File: src/rtl/search_super_node_control.sv
// Sequencer for the super-node search datapath.
// Runs one reference-node / voltage-source DFS pass per accepted start and reports done/error.
// Every go_* output is a pure decode of the state register. Each go_* is held high for the
// whole state and drops the cycle after that state's ack is sampled. Acks that belong to other
// states are never looked at.
// Watchdog: wdog counts cycles spent in the current busy state and clears on every state change.
module search_super_node_control #(
    parameter int TIMEOUT   = 255,
    parameter int TIMEOUT_W = 8,
    parameter int MAX_DEPTH = 4,
    localparam int DEPTH_W  = $clog2(MAX_DEPTH + 1)
) (
    input  logic               clk,
    input  logic               reset,
    input  logic               start,
    output logic               busy,
    output logic               done,
    output logic               error,
    output logic [1:0]         error_code,
    output logic [4:0]         super_node_count,
    output logic               go_reset_data,
    output logic               go_to_next_node,
    output logic               go_check_node_status,
    output logic               go_register_reference_node,
    output logic               go_check_element_type,
    output logic               go_store_element_addr,
    output logic               go_update_voltage_difference,
    output logic               begin_search_new_node,
    output logic               go_to_next_element,
    output logic               go_backtrace_dfs,
    output logic               go_backtrace_curr_search_addr,
    input  logic               data_reset_done,
    input  logic               next_node_reached,
    input  logic               node_checked,
    input  logic               node_valid,
    input  logic               loop_done,
    input  logic               reference_node_registered,
    input  logic               type_checked,
    input  logic               is_voltage,
    input  logic               current_element_addr_stored,
    input  logic               voltage_difference_updated,
    input  logic               new_node_search_began,
    input  logic               next_element_reached,
    input  logic               end_of_list_reached,
    input  logic               backtrace_done,
    input  logic               whole_dfs_done,
    input  logic               backtrace_curr_search_addr_done,
    output logic [3:0]         state_dbg,
    output logic [DEPTH_W-1:0] depth_dbg
);

    typedef enum logic [3:0] {
        IDLE       = 4'd0,
        RESET_DATA = 4'd1,
        NEXT_NODE  = 4'd2,
        CHECK_NODE = 4'd3,
        REG_REF    = 4'd4,
        CHECK_TYPE = 4'd5,
        STORE_ADDR = 4'd6,
        UPDATE_V   = 4'd7,
        SWITCH     = 4'd8,
        NEXT_ELEM  = 4'd9,
        BACKTRACE  = 4'd10,
        RESTORE    = 4'd11,
        DONE       = 4'd12,
        ERROR      = 4'd13
    } state_t;

    state_t               state, state_next;
    logic [TIMEOUT_W-1:0] wdog;
    logic [DEPTH_W-1:0]   depth;
    logic [4:0]           count;
    logic [1:0]           code;
    logic                 accept_start, inc_count, inc_depth, dec_depth;
    logic                 set_timeout, set_overflow, timeout_hit, in_wait;

    assign in_wait     = (state != IDLE) && (state != DONE) && (state != ERROR);
    assign timeout_hit = (TIMEOUT != 0) && (wdog == TIMEOUT_W'(TIMEOUT - 1));

    // State register.
    always_ff @(posedge clk) begin
        if (reset) state <= IDLE;
        else       state <= state_next;
    end

    // Next-state decode and the datapath side effects of each transition.
    always_comb begin
        state_next   = state;
        accept_start = 1'b0;
        inc_count    = 1'b0;
        inc_depth    = 1'b0;
        dec_depth    = 1'b0;
        set_timeout  = 1'b0;
        set_overflow = 1'b0;
        case (state)
            IDLE, ERROR: if (start) begin
                state_next   = RESET_DATA;
                accept_start = 1'b1;
            end
            DONE: begin
                state_next = IDLE;
                if (start) begin
                    state_next   = RESET_DATA;
                    accept_start = 1'b1;
                end
            end
            RESET_DATA: if (data_reset_done)   state_next = NEXT_NODE;
            NEXT_NODE:  if (next_node_reached) state_next = CHECK_NODE;
            CHECK_NODE: if (node_checked) begin
                if (node_valid)     state_next = REG_REF;
                else if (loop_done) state_next = DONE;
                else                state_next = NEXT_NODE;
            end
            REG_REF: if (reference_node_registered) begin
                state_next = CHECK_TYPE;
                inc_count  = 1'b1;
            end
            CHECK_TYPE: if (type_checked) state_next = is_voltage ? STORE_ADDR : NEXT_ELEM;
            STORE_ADDR: if (current_element_addr_stored) state_next = UPDATE_V;
            UPDATE_V: if (voltage_difference_updated) begin
                if (depth == DEPTH_W'(MAX_DEPTH)) begin
                    state_next   = ERROR;
                    set_overflow = 1'b1;
                end else begin
                    state_next = SWITCH;
                    inc_depth  = 1'b1;
                end
            end
            SWITCH: if (new_node_search_began) state_next = CHECK_TYPE;
            NEXT_ELEM: begin
                if (next_element_reached)     state_next = CHECK_TYPE;
                else if (end_of_list_reached) state_next = BACKTRACE;
            end
            BACKTRACE: begin
                if (whole_dfs_done) state_next = loop_done ? DONE : NEXT_NODE;
                else if (backtrace_done) begin
                    state_next = RESTORE;
                    dec_depth  = 1'b1;
                end
            end
            RESTORE: if (backtrace_curr_search_addr_done) state_next = NEXT_ELEM;
            default: state_next = IDLE;
        endcase
        // No wait state ever loops to itself, so "still here" means no ack arrived.
        if (in_wait && (state_next == state) && timeout_hit) begin
            state_next  = ERROR;
            set_timeout = 1'b1;
        end
    end

    // Watchdog, reference-node counter, DFS depth and error code.
    always_ff @(posedge clk) begin
        if (reset) begin
            wdog  <= '0;
            depth <= '0;
            count <= '0;
            code  <= 2'b00;
        end else begin
            if (state_next != state || !in_wait) wdog <= '0;
            else                                 wdog <= wdog + 1'b1;
            if (accept_start) begin
                depth <= '0;
                count <= '0;
                code  <= 2'b00;
            end else begin
                if (inc_count && count != 5'd31) count <= count + 5'd1;
                if (inc_depth)                   depth <= depth + 1'b1;
                if (dec_depth && depth != '0)    depth <= depth - 1'b1;
                if (set_timeout)                 code  <= 2'b01;
                if (set_overflow)                code  <= 2'b10;
            end
        end
    end

    // Moore output decode.
    assign busy                          = in_wait;
    assign done                          = (state == DONE);
    assign error                         = (state == ERROR);
    assign error_code                    = code;
    assign super_node_count              = count;
    assign go_reset_data                 = (state == RESET_DATA);
    assign go_to_next_node               = (state == NEXT_NODE);
    assign go_check_node_status          = (state == CHECK_NODE);
    assign go_register_reference_node    = (state == REG_REF);
    assign go_check_element_type         = (state == CHECK_TYPE);
    assign go_store_element_addr         = (state == STORE_ADDR);
    assign go_update_voltage_difference  = (state == UPDATE_V);
    assign begin_search_new_node         = (state == SWITCH);
    assign go_to_next_element            = (state == NEXT_ELEM);
    assign go_backtrace_dfs              = (state == BACKTRACE);
    assign go_backtrace_curr_search_addr = (state == RESTORE);
    assign state_dbg                     = state;
    assign depth_dbg                     = depth;

endmodule

File: config.mk
export PLATFORM = ihp-sg13g2
export DESIGN_NAME = search_super_node_control
export DESIGN_NICKNAME = d
export VERILOG_FILES = /design/src/rtl/search_super_node_control.sv
export SDC_FILE = /design/constraint.sdc
export NUM_CORES = 1
export LEC_CHECK = 0
export ABC_AREA = 0
export BUFFER_PORTS_ARGS = -buffer_cell sg13g2_buf_2
export CORE_MARGIN = 35
export CORE_UTILIZATION = 40
export DETAILED_ROUTE_END_ITERATION = 6
export HOLD_SLACK_MARGIN = 0.1
export PLACE_DENSITY = 0.64
export SLEW_MARGIN = 20
export SYNTH_ARGS = -nofsm -noshare
export SYNTH_HDL_FRONTEND = slang
export SYNTH_SLANG_ARGS = --single-unit
File: constraint.sdc
create_clock -name clk -period 2.8 [get_ports clk]
set_clock_uncertainty 0.05 [all_clocks]
set_input_delay 0.56 -clock clk [delete_from_list [all_inputs] [get_ports clk]]
set_output_delay 0.56 -clock clk [all_outputs]
set_load 0.03 [all_outputs]
==> run_results.csv, run 1 <==
group,metric,value,unit
grt,antenna_found_initial,0,
detailed_routing,route.metal4.wl,58,um
sta,slew_headroom,0.873,
synthesis,synth_commonest_cells,"nor2_1, dfrbpq_1, and2_1, a21oi_1, nand2_1",
synthesis,synthTopCellsByArea,"dfrbpq_1, nor2_1, and2_1, a21oi_1, nor4_1",
synthesis,ys_ff_latch,22,
pwr,power,708,uW
floorplanning,ios,47,
detailed_routing,drt_iter0_markers,90,
synthesis,synth.largest_area_cell,"dfrbpq_1",
floorplanning,core_region_area,0.00715,mm2
cells_and_area,fin_area,0.00362,mm2
placement,io_buffer_count,46,
synthesis,synth_cell_types,32,
detailed_routing,metal3_length,3.37,mm
grt,grt_first_pass_wirelength,11.2,mm
cells_and_area,syn_to_final_growth,21.2,%
clock_network,clock_latency,0.19,ns
placement,dpl_cell_area,0.00354,mm2
synthesis,netlist_instances,218,
detailed_routing,post_drt_wl_per_cell,25.0,um
critical_path,arrival,1.96,ns
grt,grt_util_metal3,0.0687,
sta,slew_viol_final,0,
clock_network,clk_pin_slew,0.04,ns
synthesis,dominantRegCellSynth,"dfrbpq_1",
hold_path,hold_class,"reg -> reg",
pwr,powerDensity,195,mW/mm2
clock_network,cts_setup_buffers,0,
clock_network,ctsResizeCount,0,
grt,metal2_usage,0.0969,
cells_and_area,antennaDiodeCount,0,
sta,hold_violations,0,
pwr,p_leak,0.227,uW
clock_network,cts_buffer_depth,2,
detailed_routing,drcViolationCount,0,
synthesis,yosysSeqAreaShare,0.361,
placement,post-dp-hpwl,6.19,mm
cells_and_area,drive_gt1_frac,0.183,
synthesis,postSynthAreaPerCell,13.7,um2
critical_path,critPathLaunchType,"register",
sta,rsz0062_at_grt,"no",
floorplanning,die_y,156,um
critical_path,path_class,"reg -> reg",
synthesis,synth.most_common_cell,"nor2_1",
clock_network,cts_root_buf,"buf_4",
sta,timing.fmax,0.510,GHz
sta,setup_tns,0,ns
floorplanning,tap_cells,0,
grt,globalRoutemetal4Util,0,
sta,timing.final.crit_period,1.96,ns
sta,fin_crit_sh,0.701,
outcome,outcome,"complete, no violations",
grt,busiest_layer,"Metal2",
synthesis,syn_area,0.00299,mm2
critical_path,path_max_fanout,8,
clock_network,clock_sinks,22,
clock_network,cts_tree,"done",
detailed_routing,vias,1672,
grt,grt_util_all_layers,0.0407,
clock_network,cts_buffers,5,
critical_path,endpoint_kind,"register",
grt,grt.overflow.total,0,
cells_and_area,final_nets,314,
detailed_routing,vias_per_cell,5.67,
cells_and_area,nFillCells,463,
detailed_routing,detail_route.wirelength,7.39,mm
sta,setup_viol,0,
sta,drv_fanout,0,
synthesis,yosysWarnings,1,
pwr,vdd.ir_drop.worst,0.00175,V
job,cap_violations,0,
floorplanning,rows,22,
detailed_routing,wirelength_metal2,3.96,mm
floorplanning,initial_utilization,0.418,
clock_network,htreeDepth,2,
detailed_routing,drt_pass1_iterations,4,
detailed_routing,antenna_left,0,
placement,gp_congestion,0.521,
floorplanning,floorplan.die.width,156,um
synthesis,synth_top_cell_area_share,0.361,
critical_path,critPathRequiredTime,2.79,ns
grt,first_global_vias,1726,
floorplanning,die-area,0.0245,mm2
sta,tightestPinTransition,0.317,ns
grt,grt_max_degree,9,
clock_network,ctsHoldBuffers,0,
worst paths after layout:
kind                                    start            end  slack, ns  cells past startpoint
worst min-delay path            error_code[0]  error_code[0]       0.27                      2
worst min register to register  error_code[0]  error_code[0]       0.27                      2
worst max-delay path             state_dbg[3]  error_code[0]       0.84                      9
worst max register to register   state_dbg[3]  error_code[0]       0.84                      9
per-stage QoR:
stage	cells	util	setup WS [ns]	hold WS (ns)
finish	295	0.507	0.838	0.267
global route	295	0.507	0.680	0.290
CTS	295	0.507	0.848	0.272
detailed placement	288	0.495	0.772	0.254
global placement	288	0.495	0.833	0.244
floorplan	239	-	1.04	0.259
metal layers:
layer | up-vias | share of wire
Metal5 | - | 0
Metal4 | 0 | 0.0079
Metal3 | 20 | 0.46
Metal2 | 737 | 0.54
Metal1 | 915 | -
logic make-up after synthesis:
group                     after synthesis  synth area share
AOI/OAI and AO/OA                      36             0.123
xor gates and xnor gates                8            0.0389
buffers and inverters                  19            0.0534
DFF                                    22             0.361
muxes                                   3            0.0182
other                                   1           0.00243
and+or+nand+nor                       129             0.404
registers in the layout, indices dropped and copies added, names as in the netlist:
register and flops:
depth_dbg 3, error_code 2, state_dbg 4, super_node_count 5, wdog 8
cells in the final DEF, fill, tap and decap left out, types with 9 or more instances in the layout:
| master | n |
|---|---|
| nor3_1 | 9 |
| buf_2 | 46 |
| nor4_1 | 12 |
| a21oi_1 | 15 |
| nand2_1 | 15 |
| nor2b_1 | 11 |
| o21ai_1 | 10 |
| dfrbpq_1 | 22 |
| buf_1 | 11 |
| inv_1 | 13 |
| nor2_1 | 24 |
| tiehi | 22 |
| and2_1 | 17 |
where the power goes:
part	switching [uW]	total, uW	internal (uW)
combinational	85.3	134	48.5
sequential	5.51	440	434
clock	66.4	134	67.9
total	157	708	550
critical path: stages, from the launching register on:
cell      delay, ns
dfrbpq_1       0.27
buf_1          0.19
buf_1          0.15
nand2b_1       0.12
o21ai_1        0.06
nor3_1         0.06
or3_1          0.15
a221oi_1       0.21
nand4_1        0.33
a221oi_1       0.22
cell type report:
type                            count  area, um2  area share
Timing Repair Buffer               57        497       0.137
Clock inverter                      2       10.9     0.00301
Clock buffer                        5       72.6      0.0200
Sequential cell                    22       1080       0.298
Multi-Input combinational cell    176       1740       0.481
Inverter                           11       59.9      0.0165
Tie cell                           22        160      0.0441
Power figures use the tool's default switching activity.
==> run 2, diff against run 1 <==
clock period = 1.9 ns   (was 2.8 ns; I/O delays follow)
==> run 2 against run 1 <==
Largest cell class unchanged. Register-to-register slack worse by 0.67 ns. Via count increased by 1.6%. Sequential share of layout area decreased by 0.47 points. Critical path depth rose by 1. Final cell count up 2.0%. Utilization grew 0.81 points. Clock power grew 51%. Highest routed layer unchanged. Routed wire length up 0.84%. Sequential power grew 48%. Total power up 48%. Die area did not move. Sequential cell count did not move.
==> run_results.csv, run 2 (synthesis gave the netlist of run 1 again) <==
group,metric,value,unit
cells_and_area,utilization,0.515,
cells_and_area,layout_commonest_cell,"buf_2",
pwr,powerDensity,285,mW/mm2
clock_network,htreeDepth,2,
critical_path,ff2ff_setup_slack,0.16,ns
clock_network,cts_tree,"done",
critical_path,slowest_stage,"dfrbpq_1",
cells_and_area,seq_area,0.00108,mm2
placement,io_buffer_count,46,
detailed_routing,vias,1699,
floorplanning,tap_cells,0,
cells_and_area,layout_common_cells,"buf_2, nor2_1, dfrbpq_1, tiehi, and2_1",
sta,fin_crit_sh,0.914,
critical_path,path_class,"reg -> reg",
detailed_routing,antenna_left,0,
floorplanning,floorplan.die.width,156,um
hold_path,hold_class,"reg -> reg",
detailed_routing,detail_route.wirelength,7.45,mm
critical_path,cp_num_cells,10,
sta,setup_tns,0,ns
critical_path,path_max_fanout,8,
outcome,outcome,"complete, no violations",
critical_path,rr_worst_depth,10,
sta,timing.fmax,0.576,GHz
critical_path,critPathLaunchType,"register",
critical_path,r2r-end,"state_dbg[0]",
cells_and_area,drive_gt1_frac,0.189,
detailed_routing,drcViolationCount,0,
grt,grt_max_degree,9,
detailed_routing,vias_per_cell,5.64,
critical_path,critPathRequiredTime,1.91,ns
sta,tightestPinTransition,0.260,ns
sta,timing.final.crit_period,1.74,ns
critical_path,crit_buf_inv,3,
critical_path,endpoint_kind,"register",
clock_network,cts_root_buf,"buf_4",
floorplanning,core_region_area,0.00715,mm2
sta,setup_viol,0,
placement,gp_congestion,0.523,
cells_and_area,antennaDiodeCount,0,
detailed_routing,post_drt_wl_per_cell,24.8,um
floorplanning,die-area,0.0245,mm2
clock_network,ctsHoldBuffers,0,
grt,first_global_vias,1797,
floorplanning,initial_utilization,0.418,
clock_network,cts_buffers,5,
critical_path,arrival,1.75,ns
floorplanning,die_y,156,um
cells_and_area,largest_reg_flops,8,
job,cap_violations,0,
sta,rsz0062_at_grt,"no",
cells_and_area,syn_to_final_growth,23.1,%
critical_path,crit_path_end,"state_dbg[0]",
critical_path,critPathMaxStageDelay,0.29,ns
cells_and_area,final_nets,320,
grt,grt.overflow.total,0,
clock_network,cts_buffer_depth,2,
clock_network,clock_sinks,22,
floorplanning,ios,47,
sta,slew_viol_final,0,
clock_network,clk_pin_slew,0.04,ns
sta,hold_violations,0,
detailed_routing,drt_iter0_markers,98,
pwr,vdd.ir_drop.worst,0.00338,V
sta,slew_headroom,0.896,
critical_path,rr_startpoint,"state_dbg[1]",
sta,drv_fanout,0,
critical_path,cp_top_family,"simple AND/OR/NAND/NOR gates",
critical_path,path_cells,"buf_1, nor2b_1, nand3_1, a21oi_1, or3_1, a221oi_1, nand4_1, buf_2, buf_1, a21oi_1",
placement,post-dp-hpwl,6.38,mm
floorplanning,rows,22,
cells_and_area,multi_input_area,0.00175,mm2
cells_and_area,nFillCells,447,
grt,antenna_found_initial,0,
cells_and_area,regMostFlops,"wdog",
critical_path,startpoint,"state_dbg[1]",
pwr,p_leak,0.226,uW
grt,grt_first_pass_wirelength,11.2,mm
clock_network,clock_latency,0.19,ns
detailed_routing,drt_pass1_iterations,4,
grt,grt_util_all_layers,0.0411,
## run 2: changes by cell type in the layout (fill, tap and decap cells not counted)
cell    delta
nor4_1     -1
buf_1      +4
nor4_2     +1
buf_2      +2
## run 2: worst reg2reg max path, stage delays in order (launching register included)
cell and delay (ns):
dfrbpq_1 0.29, buf_1 0.20, nor2b_1 0.09, nand3_1 0.06, a21oi_1 0.08, or3_1 0.18, a221oi_1 0.21, nand4_1 0.13
buf_2 0.11, buf_1 0.11, a21oi_1 0.10
## run 2: power by group
group,internal [uW],total [uW],switching (uW)
combinational,75.0,196,121
clock,100,202,102
sequential,640,651,11.8
## run 2: layout make-up
class / instances / area share
inverter: 11 / 0.0163
multi-input combinational: 176 / 0.477
tie: 22 / 0.0434
timing repair buffer: 63 / 0.148
clock inverter: 2 / 0.00296
sequential: 22 / 0.293
clock buffer: 5 / 0.0197
## run 2: layer usage
layer	up-vias	routed length, um	global-route usage
Metal5	-	0	0
Metal4	0	180	0
Metal3	33	3440	0.0685
Metal2	734	3830	0.0989
Metal1	932	-	-
## run 2: through the flow
step	area (um2)	std cells	total power, uW	hold slack (ns)	setup WS, ns
2_1_floorplan	3140	239	793	0.259	0.143
3_3_place_gp	3570	293	856	0.252	0.0968
3_5_place_dp	3570	293	856	0.260	0.100
4_1_cts	3660	300	1060	0.283	0.120
5_1_grt	3680	301	1090	0.296	0.0190
6_report	3680	301	1050	0.281	0.164
## run 2: how the worst min path moves through the flow
stage / startpoint / end / slack, ns / cells after the start
floorplan: wdog[0] / wdog[0] / 0.26 / 1
global placement: error_code[0] / error_code[0] / 0.25 / 2
detailed placement: error_code[0] / error_code[0] / 0.26 / 2
CTS: error_code[0] / error_code[0] / 0.28 / 2
global route: error_code[0] / error_code[0] / 0.30 / 2
finish: error_code[0] / error_code[0] / 0.28 / 2
## run 2: what timing repair did
action / in CTS / in global routing
setup buffers: 0 / 1
endpoints found under the setup margin: 0 / 6
gates resized for setup: 0 / 2
==> run 3, diff against run 2 <==
CORE_UTILIZATION = 55   (was 40)
CTS_CLUSTER_SIZE = 5   (was unset)
PLACE_DENSITY = 0.83   (was 0.64)
==> run 3 against run 2 <==
Sequential power is essentially flat. Via count is 0.77% higher. Sequential cell count is the same. Final area shrank 0.15%. Maximum frequency up 0.34%.
==> run_results.csv, run 3 (synthesis gave the netlist of run 1 again) <==
group,metric,value,unit
outcome,outcome,"complete, no violations",
critical_path,r2r-end,"wdog[3]",
hold_path,min-delay-start,"error_code[0]",
floorplanning,floorplan.die.width,144,um
floorplanning,rows,18,
grt,first_global_vias,1709,
grt,grt.overflow.total,0,
grt,antenna_found_initial,0,
pwr,p_leak,0.0959,uW
critical_path,slowest_stage,"dfrbpq_1",
cells_and_area,finalNonFillerCells,301,
placement,io_buffer_count,46,
clock_network,ctsHoldBuffers,0,
floorplanning,ios,47,
placement,post-dp-hpwl,6.20,mm
clock_network,cts_root_buf,"buf_4",
sta,slew_headroom,0.874,
detailed_routing,detail_route.wirelength,7.23,mm
detailed_routing,drt_iter0_markers,112,
hold_path,hold_path_end,"error_code[0]",
clock_network,htreeDepth,2,
cells_and_area,antennaDiodeCount,0,
floorplanning,die-area,0.0207,mm2
critical_path,path_cells,"buf_2, buf_1, and2_1, and2_1, a22oi_1, and4_1, mux2_1, nand3b_1, buf_2, nor4_1",
sta,slew_viol_final,0,
floorplanning,initial_utilization,0.598,
critical_path,critPathRequiredTime,1.89,ns
floorplanning,tap_cells,0,
hold_path,min_path_cells,2,
cells_and_area,syn_to_final_growth,23.0,%
sta,hold_violations,0,
detailed_routing,vias,1712,
floorplanning,die_y,144,um
hold_path,hold_class,"reg -> reg",
sta,setup_viol,0,
placement,place_ws,0.128,ns
sta,timing.fmax,0.578,GHz
critical_path,critPathMaxStageDelay,0.26,ns
sta,setup_tns,0,ns
critical_path,endpoint_kind,"register",
critical_path,path_max_fanout,8,
cells_and_area,layout_common_cells,"buf_2, nor2_1, dfrbpq_1, tiehi, and2_1",
detailed_routing,antenna_left,0,
floorplanning,core_region_area,0.00500,mm2
sta,rsz0062_at_grt,"no",
pwr,vdd.ir_drop.worst,0.00178,V
clock_network,clk_pin_slew,0.04,ns
clock_network,cts_buffers,5,
critical_path,ff2ff_setup_slack,0.17,ns
clock_network,cts_buffer_depth,2,
clock_network,ctsResizeCount,0,
clock_network,clock_sinks,22,
grt,grt_max_degree,9,
sta,setup_slack,0.170,ns
cells_and_area,layout_commonest_cell,"buf_2",
critical_path,arrival,1.72,ns
detailed_routing,drcViolationCount,0,
placement,gp_congestion,0.537,
critical_path,rr_worst_depth,10,
clock_network,cts_setup_buffers,0,
grt,grt_util_all_layers,0.0477,
cells_and_area,regMostFlops,"wdog",
cells_and_area,largest_reg_flops,8,
cells_and_area,utilization,0.735,
detailed_routing,drt_pass1_iterations,4,
sta,fin_crit_sh,0.911,
cells_and_area,drive_gt1_frac,0.196,
critical_path,path_class,"reg -> reg",
detailed_routing,post_drt_wl_per_cell,24.0,um
job,cap_violations,0,
sta,drv_fanout,0,
cells_and_area,nFillCells,268,
critical_path,critPathLaunchType,"register",
detailed_routing,vias_per_cell,5.69,
cells_and_area,fin_area,0.00367,mm2
placement,dpl_cell_area,0.00359,mm2
sta,tightestPinTransition,0.316,ns
cells_and_area,final_nets,320,
critical_path,rr_startpoint,"state_dbg[0]",
clock_network,cts_tree,"done",
grt,grt_first_pass_wirelength,11.2,mm
sta,timing.final.crit_period,1.73,ns
clock_network,clock_latency,0.19,ns
pwr,powerDensity,286,mW/mm2
placement,dp.cells,294,
[run 3: cell count changes in the layout (fill, tap and decap cells not counted)]
cell / before / now
buf_1: 15 / 12
buf_2: 48 / 51
nor4_1: 11 / 12
nor4_2: 1 / 0
[run 3: layout make-up]
class	instances	area, um2	area share
tie cells	22	160	0.0435
repair buffers	63	550	0.150
clock buffers	5	72.6	0.0198
flip-flops and latches	22	1080	0.293
clock inverters	2	10.9	0.00296
multi-input cells	176	1740	0.475
inverters	11	59.9	0.0163
[run 3: worst max-delay path by stage]
stage	startpoint	end	depth (start not counted)
after CTS	state_dbg[3]	wdog[3]	8
after detailed placement	state_dbg[3]	wdog[2]	8
final	state_dbg[0]	wdog[3]	10
after global routing	state_dbg[0]	state_dbg[3]	10
after global placement	state_dbg[3]	wdog[5]	8
after floorplan	state_dbg[3]	error_code[0]	8
[run 3: report_power, final]
group | internal (uW) | switching (uW) | total (uW)
registers | 640 | 12.0 | 652
clock network | 100 | 96.0 | 196
logic | 77.4 | 125 | 202
[run 3: routing by layer]
metal	GRT usage	share of wire	wire (um)
Metal5	0	0	0
Metal2	0.116	0.50	3650
Metal3	0.0785	0.47	3390
Metal4	0	0.026	190
[run 3: worst max-delay path: cells and delay by family (launching register included)]
| family | cells | cell delay [ns] |
|---|---|---|
| compound gates | 1 | 0.10 |
| flops | 1 | 0.26 |
| mux | 1 | 0.15 |
| buf+inv | 3 | 0.37 |
| simple gates | 5 | 0.65 |
[run 3: per-stage QoR]
step	hold WS [ns]	power, uW
6_report	0.265	1050
5_1_grt	0.287	1090
4_1_cts	0.266	1050
3_5_place_dp	0.251	859
3_3_place_gp	0.251	856
2_1_floorplan	0.259	793
